==> src/rtl/uart_chan_arbiter.sv <==
// Multi-channel UART TX pump: per-channel byte FIFOs, round-robin arbitration,
// optional SYNC / channel-id / data framing toward a single UART_TX.
module uart_chan_arbiter #(
  parameter int         NUM_CH     = 8,
  parameter int         FIFO_DEPTH = 32,
  parameter logic [7:0] SYNC_BYTE  = 8'hA5,
  parameter int         FRAME_MODE = 1
) (
  input  logic                  clk,
  input  logic                  rst,
  input  logic [NUM_CH-1:0]     ch_valid_i,
  input  logic [NUM_CH*8-1:0]   ch_data_i,
  output logic [NUM_CH-1:0]     ch_full_o,
  output logic [NUM_CH-1:0]     ovf_o,
  input  logic [NUM_CH-1:0]     ovf_clr_i,
  output logic                  uart_tx_en_o,
  output logic [7:0]            uart_tx_data_o,
  input  logic                  uart_tx_busy_i,
  output logic                  busy_o
);

  // state     | meaning
  // S_IDLE    | pick next non-empty channel, strobe its FIFO read
  // S_POP     | FIFO read data in flight
  // S_LATCH   | capture popped byte
  // S_TX_SYNC | send SYNC_BYTE when UART free
  // S_TX_CH   | send channel id when UART free
  // S_TX_DATA | send data byte, record last grant
  typedef enum logic [2:0] {
    S_IDLE, S_POP, S_LATCH, S_TX_SYNC, S_TX_CH, S_TX_DATA
  } state_t;

  localparam int CW = (NUM_CH > 1) ? $clog2(NUM_CH) : 1;
  localparam int PW = $clog2(FIFO_DEPTH);
  localparam int NW = PW + 1;

  state_t            state, state_next;
  logic [NUM_CH-1:0] empty, full, wr_en, rd_en, ovf_set;
  logic [7:0]        rd_data [NUM_CH];
  logic [CW-1:0]     grant, last_grant, pick;
  logic              pick_found, rd_strobe, fire, holdoff, tx_ok;
  logic [7:0]        tx_byte, data_q;

  for (genvar k = 0; k < NUM_CH; k++) begin : g_fifo
    logic [7:0]    mem [FIFO_DEPTH];
    logic [PW-1:0] wr_ptr, rd_ptr;
    logic [NW-1:0] count;
    logic [7:0]    rd_q;

    // full is taken from the registered count, so a same-cycle pop never frees a slot
    assign full[k]    = (count == NW'(FIFO_DEPTH));
    assign empty[k]   = (count == '0);
    assign wr_en[k]   = ch_valid_i[k] & ~full[k];
    assign rd_en[k]   = rd_strobe & (pick == CW'(k));
    assign ovf_set[k] = ch_valid_i[k] & full[k];
    assign rd_data[k] = rd_q;

    always_ff @(posedge clk) begin
      if (wr_en[k]) mem[wr_ptr] <= ch_data_i[8*k +: 8];
    end

    always_ff @(posedge clk or posedge rst) begin
      if (rst) begin
        wr_ptr <= '0;
        rd_ptr <= '0;
        count  <= '0;
        rd_q   <= '0;
      end else begin
        if (wr_en[k]) wr_ptr <= wr_ptr + 1'b1;
        if (rd_en[k]) begin
          rd_ptr <= rd_ptr + 1'b1;
          rd_q   <= mem[rd_ptr];
        end
        case ({wr_en[k], rd_en[k]})
          2'b10:   count <= count + 1'b1;
          2'b01:   count <= count - 1'b1;
          default: ;
        endcase
      end
    end
  end

  assign ch_full_o = full;

  // round-robin: the lowest offset from last_grant+1 wins
  always_comb begin
    int idx;
    idx        = 0;
    pick       = '0;
    pick_found = 1'b0;
    for (int i = NUM_CH; i >= 1; i--) begin
      idx = (int'(last_grant) + i) % NUM_CH;
      if (!empty[CW'(idx)]) begin
        pick       = CW'(idx);
        pick_found = 1'b1;
      end
    end
  end

  assign tx_ok = ~uart_tx_busy_i & ~holdoff;

  always_ff @(posedge clk or posedge rst) begin
    if (rst) state <= S_IDLE;
    else     state <= state_next;
  end

  always_comb begin
    state_next = state;
    rd_strobe  = 1'b0;
    fire       = 1'b0;
    tx_byte    = 8'h00;
    case (state)
      S_IDLE: begin
        if (pick_found) begin
          rd_strobe  = 1'b1;
          state_next = S_POP;
        end
      end
      S_POP:   state_next = S_LATCH;
      S_LATCH: state_next = (FRAME_MODE != 0) ? S_TX_SYNC : S_TX_DATA;
      S_TX_SYNC: begin
        tx_byte = SYNC_BYTE;
        if (tx_ok) begin
          fire       = 1'b1;
          state_next = S_TX_CH;
        end
      end
      S_TX_CH: begin
        tx_byte = 8'(grant);
        if (tx_ok) begin
          fire       = 1'b1;
          state_next = S_TX_DATA;
        end
      end
      S_TX_DATA: begin
        tx_byte = data_q;
        if (tx_ok) begin
          fire       = 1'b1;
          state_next = S_IDLE;
        end
      end
      default: state_next = S_IDLE;
    endcase
  end

  always_ff @(posedge clk or posedge rst) begin
    if (rst) begin
      grant          <= '0;
      last_grant     <= CW'(NUM_CH - 1);
      data_q         <= '0;
      holdoff        <= 1'b0;
      uart_tx_en_o   <= 1'b0;
      uart_tx_data_o <= '0;
      ovf_o          <= '0;
      busy_o         <= 1'b0;
    end else begin
      uart_tx_en_o <= fire;
      // UART_TX raises busy one cycle late; ignore busy for the cycle after a pulse
      holdoff      <= fire;
      if (fire) uart_tx_data_o <= tx_byte;
      if (rd_strobe) grant <= pick;
      if (state == S_LATCH) data_q <= rd_data[grant];
      if (fire && state == S_TX_DATA) last_grant <= grant;
      ovf_o  <= ovf_set | (ovf_o & ~ovf_clr_i);
      busy_o <= (state != S_IDLE) | ~(&empty);
    end
  end

endmodule

==> config.mk <==
export PLATFORM = ihp-sg13g2
export DESIGN_NAME = uart_chan_arbiter
export DESIGN_NICKNAME = d
export VERILOG_FILES = /design/src/rtl/uart_chan_arbiter.sv
export SDC_FILE = /design/constraint.sdc
export NUM_CORES = 2
export LEC_CHECK = 0
export BUFFER_PORTS_ARGS = -buffer_cell sg13g2_buf_1
export CORE_MARGIN = 18
export CORE_UTILIZATION = 65
export CTS_BUF_LIST = sg13g2_buf_8
export CTS_CLUSTER_SIZE = 4
export DETAILED_ROUTE_END_ITERATION = 8
export PLACE_DENSITY = 0.92
export SYNTH_ARGS = -nofsm -noshare
export SYNTH_HDL_FRONTEND = slang
export SYNTH_SLANG_ARGS = --single-unit
==> constraint.sdc <==
create_clock -name clk -period 8.4 [get_ports clk]
set_clock_uncertainty 0.1 [all_clocks]
set_input_delay 1.68 -clock clk [delete_from_list [all_inputs] [get_ports clk]]
set_output_delay 1.68 -clock clk [all_outputs]
set_load 0.01 [all_outputs]
---- Word-level counts from Yosys, hierarchy flattened ----
Memories as Yosys holds them, arrays and structs flattened. A register that Yosys moved wholly into a read port is not among the register bits.
Index checks and enable logic that the tools add are counted.
storage, ports and cells
  bits in registers ....................... 163
  bits in writable memories ............... 2,048
  input bits .............................. 83
  output and inout bits ................... 26
  memories kept ........................... 8
operators by class
  add/sub/neg operators ................... 40
  order comparisons ....................... 9
  equality and inequality tests ........... 40
  muxes and demuxes ....................... 77
  bitwise operators ....................... 41
  reductions and logical operators ........ 23
memories
  name             words  bits a word  rd ports  clocked after Yosys merged registers in  wr ports  line  source
  g_fifo[0].mem    32     8            1         1                                        1         45    logic [7:0] mem [FIFO_DEPTH];
  g_fifo[1].mem    32     8            1         1                                        1         45
  g_fifo[2].mem    32     8            1         1                                        1         45
  g_fifo[3].mem    32     8            1         1                                        1         45
  g_fifo[4].mem    32     8            1         1                                        1         45
  g_fifo[5].mem    32     8            1         1                                        1         45
  2 more memories  -      -            -         -                                        -         -
operators with widths
  kind                   number
  $pmux W6 S2            8
  $add A5 B1 Y5 const B  16
  $add A6 B1 Y6 const B  8
  $eq A6 B6 Y1 const B   8
  $logic_not A6 Y1       8
  $sub A6 B1 Y6 const B  8
  $mux W1                44
  $lt A3 B5 Y1 const B   8
  $mux W3                12
  $and A1 B1 Y1          25
  $bmux W1 S3            8
  $bmux W8 S3            1
  $pmux W8 S3            1
  $eq A3 B3 Y1 const B   6
  $pmux W3 S6            1
  $eq A2 B1 Y1 const B   8
  $eq A2 B2 Y1 const B   8
  $mux W8                2
  $reduce_bool A2 Y1     8
  $add A3 B3 Y3 const B  4
  $eq A3 B2 Y1 const B   4
  $not A1 Y1             11
  $and A8 B8 Y8          1
  $ne A2 B2 Y1 const B   4
  14 further kinds       18

---- Longest topological paths before layout ----
  depth in word-level cells ............... 17
  mapped depth ............................ 19
  depth with buffers taken out ............ 10

---- Worst setup path before layout ----
Ideal clock, no wire load.
  path type ............................... in2reg
  start point ............................. input port ch_valid_i[0]
  end point ............................... memory g_fifo[0].mem[31][0]
  setup time .............................. 0.118 ns
  arrival ................................. 2.855 ns
  data required time ...................... 8.182 ns
  setup slack ............................. 5.327 ns
  stages .................................. 10
  path buffers ............................ 5
  path through ............................ buf_1 -> and2_1 -> buf_1 -> and3_1 -> buf_1 -> and2_1 -> buf_1 -> nand3_1 -> buf_1 -> mux2_1
between the ends
  word-level cells in the longest chain between the ends .. 3
ends and longest elaborated chain
  what                           line  source
  from (decl)                    11    input logic [NUM_CH-1:0] ch_valid_i,
  $and A1 B1 Y1                  53    assign wr_en[k] = ch_valid_i[k] & ~full[k];
  $mux W1                        59    if (wr_en[k]) mem[wr_ptr] <= ch_data_i[8*k +: 8];
  $mux W1 (implied by the code)  59
  to (decl)                      45
No other way between the ends.

---- Worst setup path after layout ----
  start point ............................. register g_fifo[7].count[1]
  end point ............................... output port ch_full_o[7]
between the ends
  word-level cells in the longest chain between the ends .. 1
ends and longest elaborated chain
  what                    line  source
  from (decl)             47    logic [NW-1:0] count;
  from (signal assigned)  75    2'b10: count <= count + 1'b1;
  from (signal assigned)  76    2'b01: count <= count - 1'b1;
  $eq A6 B6 Y1            51    assign full[k] = (count == NW'(FIFO_DEPTH));
  to (decl)               13    output logic [NUM_CH-1:0] ch_full_o,
No other way between the ends.

==> flow_summary.ini <==
[run_status]
status = complete, but fails checks
violations = fanout limit

[clocking]
post_cts_resize_count = 0
htreeDepth = 7
clkSinkCount = 2275
postCtsSetupBuffers = 0
cts.clk_slew.worst_paths_ns = 0.02
cts_tree = built
max-clock-path-buffers = 4
cts_buffers = 714
cts-root-buf = buf_8
holdBufCountCts = 0
clock_latency_ns = 0.55

[timing]
drv_slew = 0
setup_tns_ns = 0
period_share_pct = 43.2
setup_ws_ns = 4.77
drv_fanout = 1
max_freq_mhz = 275
relSlewSlack_pct = 57.9
rsz0062_at_grt = false
worst_pin_slew_ns = 1.05
hold_viol = 0
fin_crit_ns = 3.63
setup_violations = 0

[drt]
wire_per_inst_um = 39.1
ant_nets = 0
wl_metal3_mm = 154
dr.pass1.iters = 5
wl_metal4_mm = 19.8
avgViaCountPerCell = 6.85
wl_mm = 386
vias = 67600
drc_errors = 0
metal2_length_mm = 211
dr.first_iter.drc_count = 4677

[final_layout]
drive_gt1_share_pct = 8.18
n_antenna_cell = 0
final_nets = 9889
synthToLayoutAreaGrowth_pct = 16.0
final_area_um2 = 225000
nFillCells = 9630

[setup_path]
required_ns = 6.62
start_kind = register
worstSetupEndpointType = output port
crit_type = reg -> out
path_max_fanout = 7
crit_arrival_ns = 1.85

[logic_synthesis]
synth_area_per_cell_um2 = 26.7
ys_seq_area_share_pct = 57.4
synth_warnings = 1
ys_seq_elements = 2275
syn_area_um2 = 194000
netlist_instances = 7276
synth-main-ff-cell = dfrbpq_1
synth_cell_type_count = 37

[pwr]
p_per_area_nw_per_um2 = 191
irDropWorstVdd_mv = 4.88
p_sw_share_pct = 22.0
p_leak_nw = 6460
power.total_w = 0.0431
internal-power_w = 0.0336
comb_power_share_pct = 22.6
switchingPower_w = 0.00948
pwr-share-seq_pct = 53.1
clock_power_share_pct = 24.2

[placed_design]
place_area_um2 = 207000
dp_hpwl_mm = 253
routabilityCongestion = 0.472
io_buffers = 108
pre_cts_ws_ns = 4.30

[flow_run]
maxCapViolCount = 0

[die]
start_util_pct = 65.3
die_x_um = 583
die_h_um = 583
core_area_um2 = 297000
rows = 144
die_area_um2 = 340000
nWellTaps = 0
pin_count = 109

[grt]
grt_pass1_vias = 70900
overflow = 0
grt_start_max_net_pins = 17
grt_pass1_wl_mm = 575
grt_antenna_before_repair = 1
grt_usage_pct = 14.2

[min_path]
hold_path_class = reg -> reg
[worst max-delay path, cell delays in order (launching register included)]
cell,delay [ns]
dfrbpq_1,0.25
nor4_2,0.37
nand3b_1,0.46
inv_1,0.11
buf_1,0.12
[placed cells by master, fill, tap and decap left out, drive strengths merged, types with 56 or more instances in the layout]
cell type	count
dfrbpq	2275
mux2	2092
tiehi	2048
buf	1506
mux4	665
nand2	261
nor2	204
a21oi	128
nor2b	106
xnor2	90
nand3	69
o21ai	68
nor3	56
[sequential cells by signal, summed over array words and instances (netlist names), 8 cells and up]
name            count
data_q              8
g_fifo.count       48
g_fifo.mem       2048
g_fifo.wr_ptr      40
ovf_o               8
uart_tx_data_o      8
g_fifo.rd_q        64
g_fifo.rd_ptr      40
[metal layers]
metal / part of all wire (%) / vias up / track usage [%]
Metal3: 40 / 2569 / 20.6
Metal4: 5.1 / 41 / 0.916
Metal2: 55 / 33100 / 37.1
Metal1: - / 31900 / -
Metal5: 0.086 / - / 0.0219
[per-stage QoR]
| step | instances | util [%] | hold WS, ns |
|---|---|---|---|
| after floorplan | 9323 | - | 0.162 |
| after global placement | 9090 | 69.5 | 0.177 |
| after detailed placement | 9090 | 69.5 | 0.177 |
| after CTS | 9876 | 75.8 | 0.183 |
| after global routing | 9876 | 75.8 | 0.195 |
| final | 9876 | 75.8 | 0.182 |
[final timing paths]
kind	cells after the start	slack (ns)	startpoint	to
setup / recovery	4	4.77	g_fifo[7].count[1]	ch_full_o[7]
hold / removal	2	0.18	g_fifo[4].rd_q[0]	g_fifo[4].rd_q[0]
setup reg to reg	13	4.78	g_fifo[3].count[0]	g_fifo[1].rd_ptr[4]
hold reg to reg	2	0.18	g_fifo[4].rd_q[0]	g_fifo[4].rd_q[0]
max in group asynchronous	9	4.83	rst	g_fifo[1].rd_ptr[4]
min in group asynchronous	2	1.50	rst	ovf_o[0]
[cell usage after synthesis (37+ instances only)]
| master | n | share of area (%) |
|---|---|---|
| nor3_1 | 39 | 0.18 |
| nor2b_1 | 106 | 0.50 |
| buf_4 | 37 | 0.28 |
| xnor2_1 | 90 | 0.67 |
| inv_1 | 54 | 0.15 |
| nor2_1 | 203 | 0.76 |
| a21oi_1 | 128 | 0.60 |
| dfrbpq_1 | 2275 | 57 |
| nand3_1 | 69 | 0.32 |
| mux4_1 | 665 | 13 |
| o21ai_1 | 68 | 0.32 |
| buf_1 | 869 | 3.2 |
| mux2_1 | 2092 | 20 |
| nand2_1 | 260 | 0.97 |
[layout make-up]
type                            instances  area [um2]  share of cell area (%)
Sequential cell                      2275      111000                    49.5
Multi-Input combinational cell       3992       74900                    33.3
Clock buffer                          785       18500                    8.22
Tie cell                             2048       14900                    6.60
Timing Repair Buffer                  721        5230                    2.32
Inverter                               54         294                   0.130
Clock inverter                          1        5.44                 0.00242
[power by group through the flow]
stage                     Clock [W]  Combinational [W]  Sequential [W]
after floorplan                   0            0.00789          0.0219
after global placement            0            0.00905          0.0225
after detailed placement          0            0.00932          0.0228
after CTS                    0.0103            0.00962          0.0229
after global routing         0.0108             0.0103          0.0232
final                        0.0104            0.00975          0.0229
[cell families after synthesis]
family / Yosys count / synth area share [%]
other: 1 / 0.00374
xor gates and xnor gates: 124 / 0.927
buffers and inverters: 1008 / 4.04
AOI/OAI and AO/OA: 234 / 1.16
DFF: 2275 / 57.4
and+or+nand+nor: 877 / 3.91
muxes: 2757 / 32.6
No activity file was read; power rests on OpenSTA's default activity.
